**config.mk**
```make
export PLATFORM = asap7
export DESIGN_NAME = eth_mdio_master
export DESIGN_NICKNAME = d
export VERILOG_FILES = /design/src/rtl/eth_mdio_master_pkg.sv /design/src/rtl/eth_mdio_master_mdc_gen.sv /design/src/rtl/eth_mdio_master.sv
export SDC_FILE = /design/constraint.sdc
export NUM_CORES = 1
export LEC_CHECK = 0
export ABC_AREA = 0
export BUFFER_PORTS_ARGS = -buffer_cell BUFx4_ASAP7_75t_R
export CAP_MARGIN = 25
export CORE_MARGIN = 1.5
export CORE_UTILIZATION = 63
export CORNER = TC
export CTS_CLUSTER_DIAMETER = 25
export DETAILED_ROUTE_END_ITERATION = 10
export HOLD_SLACK_MARGIN = 12.0
export MAX_ROUTING_LAYER = M5
export PLACE_DENSITY = 0.9
export SLEW_MARGIN = 10
export SYNTH_ARGS = -nofsm -noshare
export SYNTH_HDL_FRONTEND = slang
export SYNTH_SLANG_ARGS = --single-unit
export TNS_END_PERCENT = 50
```
**constraint.sdc**
```tcl
# times in ps, capacitances in fF
create_clock -name clk -period 1040 [get_ports clk]
set_input_delay 208 -clock clk [delete_from_list [all_inputs] [get_ports clk]]
set_output_delay 208 -clock clk [all_outputs]
set_load 0.5 [all_outputs]
```
**src/rtl/eth_mdio_master_pkg.sv**
```systemverilog
// Shared constants, state encoding and frame builder for the clause-22 MDIO master.
package eth_mdio_master_pkg;

  localparam logic [1:0] ETH_MDIO_ST    = 2'b01;
  localparam logic [1:0] ETH_MDIO_OP_RD = 2'b10;
  localparam logic [1:0] ETH_MDIO_OP_WR = 2'b01;
  localparam logic [1:0] ETH_MDIO_TA_WR = 2'b10;

  localparam int PRE_BITS  = 32;
  localparam int CMD_BITS  = 14;
  localparam int TA_BITS   = 2;
  localparam int DATA_BITS = 16;

  typedef enum logic [2:0] {
    MDIO_IDLE = 3'd0,
    MDIO_PRE  = 3'd1,
    MDIO_CMD  = 3'd2,
    MDIO_TA   = 3'd3,
    MDIO_DATA = 3'd4
  } mdio_state_t;

  // Everything after the preamble, MSB first. The TA field is only driven on writes.
  function automatic logic [31:0] mdio_frame(input logic        wr,
                                             input logic [4:0]  phy_addr,
                                             input logic [4:0]  reg_addr,
                                             input logic [15:0] wdata);
    return {ETH_MDIO_ST, (wr ? ETH_MDIO_OP_WR : ETH_MDIO_OP_RD),
            phy_addr, reg_addr, ETH_MDIO_TA_WR, wdata};
  endfunction

endpackage

```
**src/rtl/eth_mdio_master_mdc_gen.sv**
```systemverilog
// MDC generator: DIV clk cycles low, DIV high, with strobes one cycle ahead of each edge.
module eth_mdc_gen #(
  parameter int DIV = 20
) (
  input  logic clk,
  input  logic res,
  input  logic run,
  output logic mdc,
  output logic mdc_rise,
  output logic mdc_fall
);

  localparam logic [7:0] DIV_LAST = 8'(DIV - 1);

  logic [7:0] div_cnt_reg, div_cnt_next;
  logic       mdc_reg, mdc_next;
  logic       wrap;

  always_comb begin
    wrap         = run && (div_cnt_reg == DIV_LAST);
    div_cnt_next = 8'd0;
    mdc_next     = 1'b0;
    if (run) begin
      div_cnt_next = wrap ? 8'd0 : div_cnt_reg + 8'd1;
      mdc_next     = wrap ? ~mdc_reg : mdc_reg;
    end
  end

  always_ff @(posedge clk or negedge res) begin
    if (!res) begin
      div_cnt_reg <= 8'd0;
      mdc_reg     <= 1'b0;
    end else begin
      div_cnt_reg <= div_cnt_next;
      mdc_reg     <= mdc_next;
    end
  end

  // Strobes are high in the cycle whose closing edge moves mdc.
  assign mdc      = mdc_reg;
  assign mdc_rise = wrap && !mdc_reg;
  assign mdc_fall = wrap && mdc_reg;

endmodule

```
**src/rtl/eth_mdio_master.sv**
```systemverilog
// Clause-22 MDIO master: serialises read/write frames and returns read data with a one-cycle strobe.
module eth_mdio_master
  import eth_mdio_master_pkg::*;
#(
  parameter int DIV    = 20,
  parameter bit NO_PRE = 1'b0
) (
  input  logic        clk,
  input  logic        res,
  input  logic        start,
  input  logic        wr,
  input  logic [4:0]  phy_addr,
  input  logic [4:0]  reg_addr,
  input  logic [15:0] wdata,
  output logic        busy,
  output logic [15:0] rdata,
  output logic        rdata_vld,
  output logic        mdc,
  output logic        mdo,
  output logic        mdo_en,
  input  logic        mdi
);

  mdio_state_t state_reg, state_next;
  logic [5:0]  bit_cnt_reg, bit_cnt_next;
  logic [31:0] tx_reg, tx_next;
  logic [15:0] rx_reg, rx_next;
  logic        wr_reg, wr_next;
  logic [15:0] rdata_reg, rdata_next;
  logic        rdata_vld_reg, rdata_vld_next;
  logic        mdo_reg, mdo_next;
  logic        mdo_en_reg, mdo_en_next;
  logic        last_bit;
  logic        mdc_rise, mdc_fall;

  eth_mdc_gen #(.DIV(DIV)) u_mdc_gen (
    .clk      (clk),
    .res      (res),
    .run      (state_reg != MDIO_IDLE),
    .mdc      (mdc),
    .mdc_rise (mdc_rise),
    .mdc_fall (mdc_fall)
  );

  always_ff @(posedge clk or negedge res) begin
    if (!res) begin
      state_reg     <= MDIO_IDLE;
      bit_cnt_reg   <= 6'd0;
      tx_reg        <= 32'd0;
      rx_reg        <= 16'd0;
      wr_reg        <= 1'b0;
      rdata_reg     <= 16'd0;
      rdata_vld_reg <= 1'b0;
      mdo_reg       <= 1'b1;
      mdo_en_reg    <= 1'b0;
    end else begin
      state_reg     <= state_next;
      bit_cnt_reg   <= bit_cnt_next;
      tx_reg        <= tx_next;
      rx_reg        <= rx_next;
      wr_reg        <= wr_next;
      rdata_reg     <= rdata_next;
      rdata_vld_reg <= rdata_vld_next;
      mdo_reg       <= mdo_next;
      mdo_en_reg    <= mdo_en_next;
    end
  end

  always_comb begin
    state_next     = state_reg;
    bit_cnt_next   = bit_cnt_reg;
    tx_next        = tx_reg;
    rx_next        = rx_reg;
    wr_next        = wr_reg;
    rdata_next     = rdata_reg;
    rdata_vld_next = 1'b0;
    mdo_next       = 1'b1;
    mdo_en_next    = 1'b0;
    last_bit       = 1'b0;

    case (state_reg)
      MDIO_PRE:  last_bit = (bit_cnt_reg == 6'(PRE_BITS - 1));
      MDIO_CMD:  last_bit = (bit_cnt_reg == 6'(CMD_BITS - 1));
      MDIO_TA:   last_bit = (bit_cnt_reg == 6'(TA_BITS - 1));
      MDIO_DATA: last_bit = (bit_cnt_reg == 6'(DATA_BITS - 1));
      default:   last_bit = 1'b0;
    endcase

    if (state_reg == MDIO_IDLE) begin
      if (start) begin
        state_next   = NO_PRE ? MDIO_CMD : MDIO_PRE;
        bit_cnt_next = 6'd0;
        tx_next      = mdio_frame(wr, phy_addr, reg_addr, wdata);
        wr_next      = wr;
      end
    end else if (mdc_fall) begin
      // The preamble is generated as constant ones; the shifter only advances after it.
      if (state_reg != MDIO_PRE) tx_next = {tx_reg[30:0], 1'b0};
      if (last_bit) begin
        bit_cnt_next = 6'd0;
        case (state_reg)
          MDIO_PRE: state_next = MDIO_CMD;
          MDIO_CMD: state_next = MDIO_TA;
          MDIO_TA:  state_next = MDIO_DATA;
          default: begin
            state_next = MDIO_IDLE;
            if (!wr_reg) begin
              rdata_next     = rx_reg;
              rdata_vld_next = 1'b1;
            end
          end
        endcase
      end else begin
        bit_cnt_next = bit_cnt_reg + 6'd1;
      end
    end

    if (mdc_rise && (state_reg == MDIO_DATA) && !wr_reg) rx_next = {rx_reg[14:0], mdi};

    // Pin values follow the next state so they only move at frame start or on an mdc fall.
    case (state_next)
      MDIO_PRE: begin
        mdo_next    = 1'b1;
        mdo_en_next = 1'b1;
      end
      MDIO_CMD: begin
        mdo_next    = tx_next[31];
        mdo_en_next = 1'b1;
      end
      MDIO_TA, MDIO_DATA: begin
        mdo_next    = wr_next ? tx_next[31] : 1'b1;
        mdo_en_next = wr_next;
      end
      default: begin
        mdo_next    = 1'b1;
        mdo_en_next = 1'b0;
      end
    endcase
  end

  assign busy      = (state_reg != MDIO_IDLE);
  assign rdata     = rdata_reg;
  assign rdata_vld = rdata_vld_reg;
  assign mdo       = mdo_reg;
  assign mdo_en    = mdo_en_reg;

endmodule

```
Word level (Yosys, flattened, before mapping)
Cells that the tools add are included.
- register bits after elaboration: 86
- input bits: 31
- output and inout port bits: 21
- logic and storage cells: 80
- $add $sub $neg: 2
- eq/ne operators: 16
- multiplexer cells: 29
- bitwise gates (word level): 4
- reductions and logical operators: 17
- operators by type and width (operator ; number):
    $mux W32 ; 4
    $mux W6 ; 4
    $mux W8 ; 2
    $eq A3 B2 Y1 const B ; 4
    $eq A6 B4 Y1 const B ; 2
    $mux W3 ; 4
    $mux W1 ; 10
    $pmux W3 S3 ; 1
    $add A8 B1 Y8 const B ; 1
    $eq A8 B5 Y1 const B ; 1
    $add A6 B1 Y6 const B ; 1
    $eq A3 B1 Y1 const B ; 2
    $eq A3 B3 Y1 const B ; 2
    $eq A6 B1 Y1 const B ; 1
    $eq A6 B5 Y1 const B ; 1
    $logic_and A1 B1 Y1 ; 5
    $reduce_and A5 Y1 ; 1
    $ne A2 B2 Y1 const B ; 2
    $not A1 Y1 ; 4
    $pmux W1 S2 ; 2
    $pmux W1 S4 ; 1
    $reduce_bool A2 Y1 ; 2
    $reduce_or A2 Y1 ; 2
    $logic_not A3 Y1 ; 1
    7 further kinds ; 8

Logic depth before layout (Yosys ltp)
Gate-level depths: netlist (run 1).
- word-level depth: 8
- mapped depth: 10
- depth with buffers taken out: 7

By module
From an unflattened synthesis (run 1), not the netlist that was laid out.
- cells, all modules: 387
- area total of the unflattened synthesis: 61.119 um^2
- by module, submodules not included (module ; times used ; cells each ; area an instance (um^2) ; sequential area each (um^2)):
    eth_mdio_master ; 1 ; 344 ; 54.558 ; 29.189
    eth_mdc_gen ; 1 ; 43 ; 6.561 ; 3.412

Least setup slack after synthesis (run 1)
Ideal clock, no wire load.
- kind: input to register
- from: in start
- to: reg tx_reg[18]
- library setup time: 25.8 ps
- data arrival time: 386.6 ps
- required time: 1014.2 ps
- slack: 627.6 ps
- stages: 6
- buffers on the path: 2
- path through: AND4x1 > BUFx2 > BUFx2 > NAND2x1 > OA211x2 > AOI21x1
- longest elaborated chain between the ends: 2
- ends and longest elaborated chain (element ; RTL line ; source):
    start: declaration ; eth_mdio_master.sv:10 ; input logic start,
    $ne A2 B2 Y1 (no source line) ; - ;
    $reduce_and A3 Y1 (no source line) ; - ;
    end signal: assignment ; eth_mdio_master.sv:59 ; tx_reg <= tx_next;
    end: declaration ; eth_mdio_master.sv:26 ; logic [31:0] tx_reg, tx_next;
Every way passes these cells.
A chain may end at the register's enable or synchronous reset.

Worst setup path after layout (run 1)
- from: reg state_reg[2]
- to: out busy
- longest elaborated chain between the ends: 1
- ends and longest elaborated chain (element ; RTL line ; source):
    start: declaration ; eth_mdio_master.sv:24 ; mdio_state_t state_reg, state_next;
    start signal: assignment ; eth_mdio_master.sv:57 ; state_reg <= state_next;
    $reduce_bool A3 Y1 ; eth_mdio_master.sv:141 ; assign busy = (state_reg != MDIO_IDLE);
    end: declaration ; eth_mdio_master.sv:15 ; output logic busy,
Every way passes these cells.

==> summary.md, run 1 <==
| Metric | Value |
|---|---|
| Cell area after synthesis | 61.7 µm² |
| Clock Path Buffers | 2 |
| WL per Instance | 1.74 µm |
| Number of port buffers | 51 |
| CTS tree | built |
| GR Overflow Total | 0 |
| Drt total wl | 1.03 mm |
| Crit path cell chain | AND3x1 > INVx1 > BUFx4 |
| CP startpoint | state_reg[2] |
| Post-synth top area share | 52.9% |
| Routed Antenna Nets | 0 |
| Synth area leaders | DFFASRHQNx1, AOI21x1, NAND2x1 |
| Slew Limit Fails | 0 |
| Simple-gate area share of the yosys netlist | 18.5% |
| CP max FO | 15 |
| Post-synthesis sequential area ratio | 52.9% |
| Post-CTS setup repair buffer count | 0 |
| Highest clock rate | 1.84 GHz |
| Register area | 32.6 µm² |
| Status | finished clean |
| Worst slew pin tran | 214 ps |
| Leading area contributor after synthesis | DFFASRHQNx1 |
| HP Class | flip-flop to flip-flop |
| Sinks on Clock Net | 86 |
| Hold Slack | 53.8 ps |
| Largest net degree at the start of global routing | 87 |
| CP bufs+invs | 2 |
| Slew headroom | 33.1% |
| FFs w/ async S/R, synth | 100% |
| Die W | 12.9 µm |
| Top cells by count, synth | DFFASRHQNx1, NAND2x1, AOI21x1, INVx1, OA211x2 |
| YS warnings | 1 |
| Top-count cell post-synth | DFFASRHQNx1 |
| Number of diodes | 0 |
| Main combinational cell family by area after synthesis | compound AO/OA/AOI/OAI gates |
| # fillers | 455 |
| Worst IR drop on VDD | 1.09 mV |
| Xor/xnor share of the synthesized area | 0.780% |
| Power Density | 2640 nW/µm² |
| Placement Cell Area | 70.9 µm² |
| Critical path launch point type | flip-flop |
| Post-CTS sizing | 0 |
| RSZ-0062 raised after global routing | false |
| Setup Skew | 9.06 ps |
| Hold Startpoint | rx_reg[10] |
| Residual DRC count | 0 |
| Worst EP arrival | 335 ps |
| Period utilization | 52.2% |
| CP delay by family, top | flip-flops |
| P_leak | 0.0533 µW |
| Worst skew pair latency | 70 ps |
| Dpl cells | 577 |
| Die area | 166 µm² |
| CP Class | flip-flop to output port |
| Starting Density | 64.2% |
| HPWL after DPL | 731 µm |
| Max reg flops | 32 |
| Max incr delay on CP | 114 ps |
| Finished Cell Area | 72.9 µm² |
| Area occupied by multi-input gates | 25.5 µm² |
| Mapped Cells | 391 |
| Layout cell share with drive strength beyond 1 | 29.2% |
| Clk pin slew, worst setup/hold paths | 47 ps |
| Final Util | 75.9% |
| I/O pin count | 52 |
| Initial DRC count | 168 |
| CP Data Required Time | 832 ps |
| Gpl congestion | 0.548 |
| #FFs+latches synth | 86 |
| Root Buffer | BUFx2 |
| Vias | 3,938 |
| Non-filler cells, final | 593 |
| Top FF cell, synth | DFFASRHQNx1 |
| Core box area | 96.1 µm² |
| Synth Area per Inst | 0.158 µm² |
| Crit end category | output port |
| Number of H-tree levels | 3 |
| Total GRT Usage | 10.1% |
| Post-synthesis compound-gate area fraction | 22.1% |
| Post-layout min period | 543 ps |
| Inserted Clock Buffers | 9 |
| Row cnt | 36 |
| Max_cap viols | 0 |
| DR pass1 iterations | 4 |
| Slowest CP cell | DFFASRHQNx1 |
| First-pass GRT wire length | 1.72 mm |
| Worst R2R Start | u_mdc_gen.div_cnt_reg[0] |
| Die extent in y | 12.9 µm |
| Vias per inst | 6.64 |
| Area growth from synthesis to layout | 18.1% |
| Endpoints failing setup | 0 |
| Adder-Cell Fraction of Synth Area | 0% |
| Final hold viol count | 0 |
| # hold bufs at CTS | 0 |
| Fin Setup TNS | 0 ps |
| Vias in the first global route | 3,765 |
| Fin nets | 547 |
| Synth unique cells | 32 |
## cells in the final DEF, fill, tap and decap left out, types with 7 or more instances in the layout
cell type,Yosys,final
AND2x2,23,23
AND3x1,11,11
AO21x1,7,7
AOI21x1,46,46
BUFx2,18,9
BUFx4,0,51
DFFASRHQNx1,86,86
INVx1,35,35
NAND2x1,55,55
OA211x2,29,29
OA21x2,18,18
OAI21x1,7,7
OR3x1,10,10
TIEHIx1,1,86
## metal layers
layer	up-vias	wire, µm	track usage (%)
M4	46	88	1.70
M6	0	0	-
M2	2183	354	17.6
M3	220	542	15.9
M5	0	48	2.86
M7	-	0	-
M1	1489	-	-
## power by group
| part | leakage (µW) | total [µW] | internal (µW) | switching [µW] |
|---|---|---|---|---|
| Clock | 0.00140 | 49.8 | 12.9 | 36.9 |
| Sequential | 0.0136 | 103 | 90.1 | 13.1 |
| Combinational | 0.0383 | 39.2 | 19.6 | 19.5 |
| Total | 0.0533 | 192 | 122 | 69.5 |
## path summary, 6_finish.rpt
check                      slack, ps  depth (start not counted)    endpoint
setup / recovery                 497                          3        busy
hold / removal                    54                          1  rx_reg[11]
setup reg to reg                 519                          6   tx_reg[3]
hold reg to reg                   54                          1  rx_reg[11]
max in group asynchronous        777                          1         mdo
min in group asynchronous        163                          1   rdata[15]
## metrics by stage
stage,setup WS [ps],power (µW)
CTS,499,193
global route,481,199
detailed placement,541,145
finish,497,192
floorplan,628,135
global placement,541,144
## cell type report
class,instances,area share [%]
tap,72,2.88
sequential,86,44.7
multi-input combinational,245,35.1
timing repair buffer,53,7.38
tie,86,5.16
inverter,35,2.10
clock inverter,7,1.76
clock buffer,9,0.901
## logic make-up (layout without fill, tap and decap cells)
kind of cell / after synthesis / count (layout)
AO/OA/AOI/OAI: 117 / 117
XOR/XNOR: 3 / 3
buffers and inverters: 59 / 104
flip-flops: 86 / 86
other: 1 / 86
AND/OR/NAND/NOR: 125 / 125
(Power assumes the default switching activity.)
==> run 2, diff against run 1 <==
--- a/config.mk
+++ b/config.mk
@@ -9,13 +9,13 @@
 export BUFFER_PORTS_ARGS = -buffer_cell BUFx4_ASAP7_75t_R
 export CAP_MARGIN = 25
 export CORE_MARGIN = 1.5
-export CORE_UTILIZATION = 63
+export CORE_UTILIZATION = 53
 export CORNER = TC
 export CTS_CLUSTER_DIAMETER = 25
 export DETAILED_ROUTE_END_ITERATION = 10
 export HOLD_SLACK_MARGIN = 12.0
 export MAX_ROUTING_LAYER = M5
-export PLACE_DENSITY = 0.9
+export PLACE_DENSITY = 0.82
 export SLEW_MARGIN = 10
 export SYNTH_ARGS = -nofsm -noshare
 export SYNTH_HDL_FRONTEND = slang
==> constraint.sdc (replaced) <==
# times in ps, capacitances in fF
create_clock -name clk -period 450 [get_ports clk]
set_input_delay 90 -clock clk [delete_from_list [all_inputs] [get_ports clk]]
set_output_delay 90 -clock clk [all_outputs]
set_load 0.5 [all_outputs]
==> summary.md, run 2 (synthesis results as in run 1) <==
| Metric | Value |
|---|---|
| R2R Setup Slk | 40 ps (-479 ps) |
| Crit end category | flip-flop |
| Highest clock rate | 2.44 GHz |
| Internal power | 323 µW (+160%) |
| Row cnt | 39 (+8.3%) |
| First-pass GRT wire length | 1.75 mm (+1.2%) |
| Hold Startpoint | mdi |
| HPWL after DPL | 735 µm (+0.63%) |
| I/O pin count | 52 (unchanged) |
| Reg-to-reg critical path endpoint | tx_reg[0] |
| Layout cell share with drive strength beyond 1 | 30.0% (+0.81 points) |
| CP startpoint | u_mdc_gen.div_cnt_reg[0] |
| # fillers | 582 (+28%) |
| Clk network pwr share | 30.0% (+4.1 points) |
| Clk pin slew, worst setup/hold paths | 23 ps (-24 ps) |
| P_leak | 0.0554 µW (+3.8%) |
| Vias | 3,916 (-0.56%) |
| Worst slew pin tran | 237 ps (+23.1 ps) |
| Area growth from synthesis to layout | 19.0% |
| CP Class | flip-flop to flip-flop |
| Post-CTS setup repair buffer count | 0 (unchanged) |
| Die W | 13.8 µm (+6.9%) |
| Worst R2R Start | u_mdc_gen.div_cnt_reg[0] |
| CP Data Required Time | 507 ps (-325 ps) |
| Final hold viol count | 0 (unchanged) |
| Residual DRC count | 0 (unchanged) |
| Worst skew pair latency | 64 ps (-6 ps) |
| Inserted Clock Buffers | 9 (unchanged) |
| Post-layout min period | 410 ps |
| Hold Crit Depth | 2 (+1) |
| Slew Limit Fails | 0 (unchanged) |
| Fin Setup TNS | 0 ps (unchanged) |
| WL per Instance | 1.66 µm (-4.6%) |
| Worst EP arrival | 467 ps (+132 ps) |
| Die extent in y | 13.8 µm (+6.9%) |
| Worst IR drop on VDD | 2.75 mV (+150%) |
| Number of H-tree levels | 3 (unchanged) |
| Hold path endpoint | rx_reg[0] |
| Endpoints failing setup | 0 (unchanged) |
| DR pass1 iterations | 3 (-1) |
| Largest net degree at the start of global routing | 87 (unchanged) |
| Max_cap viols | 0 (unchanged) |
| Die area | 190 µm² (+14%) |
| Starting Density | 54.5% (-9.7 points) |
| CTS tree | built |
| Max reg flops | 32 (unchanged) |
| Number of diodes | 0 (unchanged) |
| Slew headroom | 25.9% (-7.2 points) |
| P_sw | 147 µW (+110%) |
| Sinks on Clock Net | 86 (unchanged) |
| Pre-CTS setup slack | 43.2 ps (-498 ps) |
| Vias per inst | 6.47 (-2.5%) |
| GR Overflow Total | 0 (unchanged) |
| Number of port buffers | 51 (unchanged) |
| Period utilization | 91.2% |
| Drt total wl | 1.01 mm (-2.7%) |
| Vias in the first global route | 3,809 (+1.2%) |
| Setup Skew | 4.64 ps (-4.42 ps) |
| Root Buffer | BUFx4 |
| Share of power burned in registers | 50.7% (-3.0 points) |
| Total GRT Usage | 8.74% (-1.4 points) |
| Worst r2r path cells | 5 (-1) |
| Commonest non-fill, non-tap cells in the layout | DFFASRHQNx1, TIEHIx1, BUFx4, NAND2x1, AOI21x1 |
| # hold bufs at CTS | 0 (unchanged) |
| Fin nets | 553 (+1.1%) |
| Status | finished clean |
| Initial DRC count | 158 (-6.0%) |
| Sw Ratio | 31.3% (-4.9 points) |
| Gpl congestion | 0.556 (+1.3%) |
| Core box area | 113 µm² (+18%) |
| Power Density | 6400 nW/µm² (+140%) |
| Routed Antenna Nets | 0 (unchanged) |
| HP Class | input pin to flip-flop |
| CP max FO | 30 (+15) |
| Post-CTS sizing | 0 (unchanged) |
| Final WS setup | 39.8 ps (-457 ps) |
| Comb power frac | 19.3% (-1.1 points) |
| RSZ-0062 raised after global routing | false |
| Critical path launch point type | flip-flop |
| Clock Path Buffers | 2 (unchanged) |
==> run 2: routing by layer <==
| layer | wire length [µm] | share of wire (%) | GRT usage, % | up-vias |
|---|---|---|---|---|
| M7 | 0 | 0 | - | - |
| M6 | 0 | 0 | - | 0 |
| M5 | 38 | 3.8 | 2.61 | 0 |
| M4 | 72 | 7.2 | 1.48 | 43 |
| M3 | 518 | 52 | 13.3 | 204 |
| M2 | 377 | 38 | 15.5 | 2168 |
| M1 | - | - | - | 1501 |
==> run 2: worst max-delay path: stages, from the launching register on <==
cell	delay [ps]
DFFASRHQNx1	73
OR2x2	32
OR5x1	78
OR3x1	73
AND2x2	89
AO32x1	56
==> run 2: layout make-up <==
cell class              instances  area, µm²  area share (%)
repair buffers                 59       5.90            8.04
multi-input cells             245       25.5            34.8
well taps                      78       2.27            3.10
inverters                      35       1.53            2.09
flip-flops and latches         86       32.6            44.4
clock inverters                 2      0.146           0.199
tie cells                      86       3.76            5.12
clock buffers                  14       1.65            2.24
==> run 2: worst max path at each step <==
stage          slack (ps)              to
2_1_floorplan          91  bit_cnt_reg[5]
3_3_place_gp           50       tx_reg[0]
3_5_place_dp           43       tx_reg[0]
4_1_cts                38       tx_reg[0]
5_1_grt                22       rdata[14]
6_report               40       tx_reg[0]
==> run 2: through the flow <==
step / cells / utilization [%] / cell area [µm²] / total power (µW) / hold slack, ps
finish: 605 / 64.9 / 73.4 / 470 / 54.0
global route: 605 / 64.9 / 73.4 / 487 / 48.3
CTS: 605 / 64.9 / 73.4 / 472 / 51.8
detailed placement: 589 / 63.3 / 71.6 / 334 / 57.1
global placement: 589 / 63.3 / 71.6 / 332 / 56.3
floorplan: 476 / - / 65.4 / 311 / 54.7
==> run 2: power groups by stage <==
stage | logic, µW | registers (µW) | clock network [µW]
floorplan | 72.0 | 239 | 0
global placement | 89.2 | 243 | 0
detailed placement | 90.8 | 243 | 0
CTS | 91.0 | 238 | 143
global route | 96.0 | 240 | 150
finish | 90.8 | 238 | 141
==> run 3, diff against run 2 <==
--- a/config.mk
+++ b/config.mk
@@ -19,5 +19,7 @@
 export SLEW_MARGIN = 10
 export SYNTH_ARGS = -nofsm -noshare
 export SYNTH_HDL_FRONTEND = slang
+export SYNTH_HIERARCHICAL = 1
+export SYNTH_MINIMUM_KEEP_SIZE = 0
 export SYNTH_SLANG_ARGS = --single-unit
 export TNS_END_PERCENT = 50
==> summary.md, run 3 <==
| Metric | Value |
|---|---|
| R2R Setup Slk | 43 ps (+4 ps) |
| Busiest metal layer after global routing | M2 |
| Synth Area per Inst | 0.158 µm² (+0.13%) |
| Slowest CP cell | DFFASRHQNx1 |
| Vias | 4,021 (+2.7%) |
| Worst slew pin tran | 176 ps (-61.6 ps) |
| Status | finished clean |
| Reg-to-reg critical path endpoint | rdata[3] |
| Register area | 32.6 µm² (unchanged) |
| CP bufs+invs | 1 (+1) |
| Worst IR drop on VDD | 4.15 mV (+51%) |
| Power Density | 6590 nW/µm² (+3.0%) |
| Routed Antenna Nets | 0 (unchanged) |
| Period utilization | 90.4% (-0.80 points) |
| CP Data Required Time | 497 ps (-10 ps) |
| Post-synthesis compound-gate area fraction | 20.0% (-2.1 points) |
| Worst r2r path cells | 9 (+4) |
| Number of diodes | 0 (unchanged) |
| Slew headroom | 45.1% (+19 points) |
| M2 Usage GRT | 15.8% (+0.28 points) |
| Post-synthesis sequential area ratio | 53.3% (+0.48 points) |
| Synth unique cells | 37 (+16%) |
| Top cells by count, synth | DFFASRHQNx1, INVx1, NAND2x1, AND3x1, AOI21x1 |
| Adder-Cell Fraction of Synth Area | 0% (unchanged) |
| Non-filler cells, final | 600 (-0.83%) |
| Starting Density | 54.3% (-0.22 points) |
| Post-CTS setup repair buffer count | 0 (unchanged) |
| Number of port buffers | 51 (unchanged) |
| Dpl cells | 584 (-0.85%) |
| Slew Limit Fails | 0 (unchanged) |
| Clock Path Buffers | 2 (unchanged) |
| Core box area | 113 µm² (-0.50%) |
| CP Class | flip-flop to flip-flop |
| Pre-CTS setup slack | 50.1 ps (+6.94 ps) |
| I/O pin count | 52 (unchanged) |
| Fin Setup TNS | 0 ps (unchanged) |
| CP dominant cell by count | AND3x1 |
| P_leak | 0.0551 µW (-0.41%) |
| CP delay by family, top | simple AND/OR/NAND/NOR gates |
| Endpoints failing setup | 0 (unchanged) |
| Final Util | 64.8% (about the same) |
| #FFs+latches synth | 86 (unchanged) |
| First-pass GRT wire length | 1.75 mm (+0.17%) |
| Die extent in y | 13.7 µm (-0.36%) |
| RSZ-0062 raised after global routing | false |
| # hold bufs at CTS | 0 (unchanged) |
| CP max FO | 33 (+10%) |
| Post-layout min period | 407 ps (-3.62 ps) |
| # fillers | 577 (-0.86%) |
| Simple-gate area share of the yosys netlist | 18.4% (-0.14 points) |
| Area occupied by multi-input gates | 24.1 µm² (-5.6%) |
| HPWL after DPL | 773 µm (+5.1%) |
| GRT M4 Usage | 1.86% (+0.38 points) |
| HP Class | input pin to async pin |
| Commonest non-fill, non-tap cells in the layout | DFFASRHQNx1, TIEHIx1, BUFx4, INVx1, NAND2x1 |
| Residual DRC count | 0 (unchanged) |
| Worst skew pair latency | 64 ps (about the same) |
| CP startpoint | u_mdc_gen/div_cnt_reg[0] |
| Critical path launch point type | flip-flop |
| Sinks on Clock Net | 86 (unchanged) |
| Max_cap viols | 0 (unchanged) |
| Main combinational cell family by area after synthesis | compound AO/OA/AOI/OAI gates |
| Synth area leaders | DFFASRHQNx1, AOI21x1, NAND2x1 |
| Layout cell share with drive strength beyond 1 | 28.7% (-1.2 points) |
| Mapped Cells | 387 (-1.0%) |
| Worst R2R Start | u_mdc_gen/div_cnt_reg[0] |
| Die W | 13.7 µm (-0.36%) |
| GR Overflow Total | 0 (unchanged) |
| M3 GRT Util | 13.3% (-0.046 points) |
| Gpl congestion | 0.578 (+4.1%) |
| Number of H-tree levels | 3 (unchanged) |
| Area growth from synthesis to layout | 19.4% |
| Initial DRC count | 140 (-11%) |
| Vias in the first global route | 3,667 (-3.7%) |
| Row cnt | 39 (unchanged) |
| Final hold viol count | 0 (unchanged) |
| Highest clock rate | 2.46 GHz (+0.89%) |
| DR pass1 iterations | 4 (+1) |
| FFs w/ async S/R, synth | 100% (unchanged) |
| Post-synth top area share | 53.3% (+0.48 points) |
| Max reg flops | 32 (unchanged) |
| YS warnings | 33 (+32) |
| Fin nets | 548 (-0.90%) |
| Cell area after synthesis | 61.1 µm² (-0.90%) |
| Hold Slack | 40.2 ps (-13.8 ps) |
| Final WS setup | 43.4 ps (+3.62 ps) |
| Post-CTS sizing | 0 (unchanged) |
| Largest net degree at the start of global routing | 58 (-33%) |
| Die area | 189 µm² (-0.71%) |
| Leading area contributor after synthesis | DFFASRHQNx1 |
| WL per Instance | 1.77 µm (+6.3%) |
| Crit path cell chain | NOR2x1 > AND5x1 > AND3x1 > AND3x1 > OA221x2 > OAI21x1 > NOR3x1 > BUFx3 > OA21x2 |
| Clk pin slew, worst setup/hold paths | 25 ps (+2 ps) |
| Worst EP arrival | 453 ps (-13 ps) |
| Root Buffer | BUFx4 |
| Drt total wl | 1.06 mm (+5.4%) |
| Top-count cell post-synth | DFFASRHQNx1 |
| Setup Skew | 4.03 ps (-0.613 ps) |
| Xor/xnor share of the synthesized area | 1.05% (+0.27 points) |
| CTS tree | built |
| Top FF cell, synth | DFFASRHQNx1 |
| Max incr delay on CP | 84 ps (-5 ps) |
| Crit end category | flip-flop |
| Vias per inst | 6.70 (+3.5%) |
| Inserted Clock Buffers | 9 (unchanged) |
| Total GRT Usage | 9.03% (+0.28 points) |
[run 3: metal layers]
metal | wire, µm | part of all wire, % | up-vias
M1 | - | - | 1484
M2 | 383 | 36 | 2231
M3 | 528 | 50 | 256
M4 | 88 | 8.3 | 50
M5 | 59 | 5.6 | 0
M6 | 0 | 0 | 0
M7 | 0 | 0 | -
[run 3: worst max path at each step]
stage          cells after the start             end
3_3_place_gp                       8  bit_cnt_reg[4]
3_5_place_dp                       9          mdo_en
6_report                           9        rdata[3]
4_1_cts                           10  bit_cnt_reg[4]
5_1_grt                            9        rdata[1]
2_1_floorplan                     12          mdo_en
[run 3: kinds of logic (layout without fill, tap and decap cells)]
kind of cell,count (synthesis),in the layout
AOI/OAI and AO/OA,100,100
xor gates and xnor gates,4,4
buffers and inverters,74,125
DFF,86,86
other,2,86
and+or+nand+nor,121,121
[run 3: metrics by stage]
step | total power (µW) | area (µm²)
after floorplan | 311 | 64.8
after global placement | 331 | 71.0
after detailed placement | 334 | 71.0
after CTS | 483 | 73.0
after global routing | 497 | 73.0
final | 481 | 73.0
[run 3: report_power, final]
group | switching, µW | internal [µW] | total, µW
Combinational | 47.3 | 54.2 | 102
Sequential | 24.2 | 203 | 228
Clock | 77.5 | 74.6 | 152
[run 3: worst reg2reg max path: cells and delay by family, from the launching register on]
| family | cells | stage delay, ps |
|---|---|---|
| AND/OR/NAND/NOR | 5 | 147 |
| AO/OA/AOI/OAI | 3 | 110 |
| flip-flops | 1 | 84 |
| buffers and inverters | 1 | 50 |
[run 3: layout make-up]
cell class,count,share of cell area (%)
Clock buffer,13,2.34
Clock inverter,3,0.360
Inverter,49,3.04
Multi-Input combinational cell,225,33.0
Sequential cell,86,44.7
Tap cell,78,3.12
Tie cell,86,5.15
Timing Repair Buffer,60,8.29
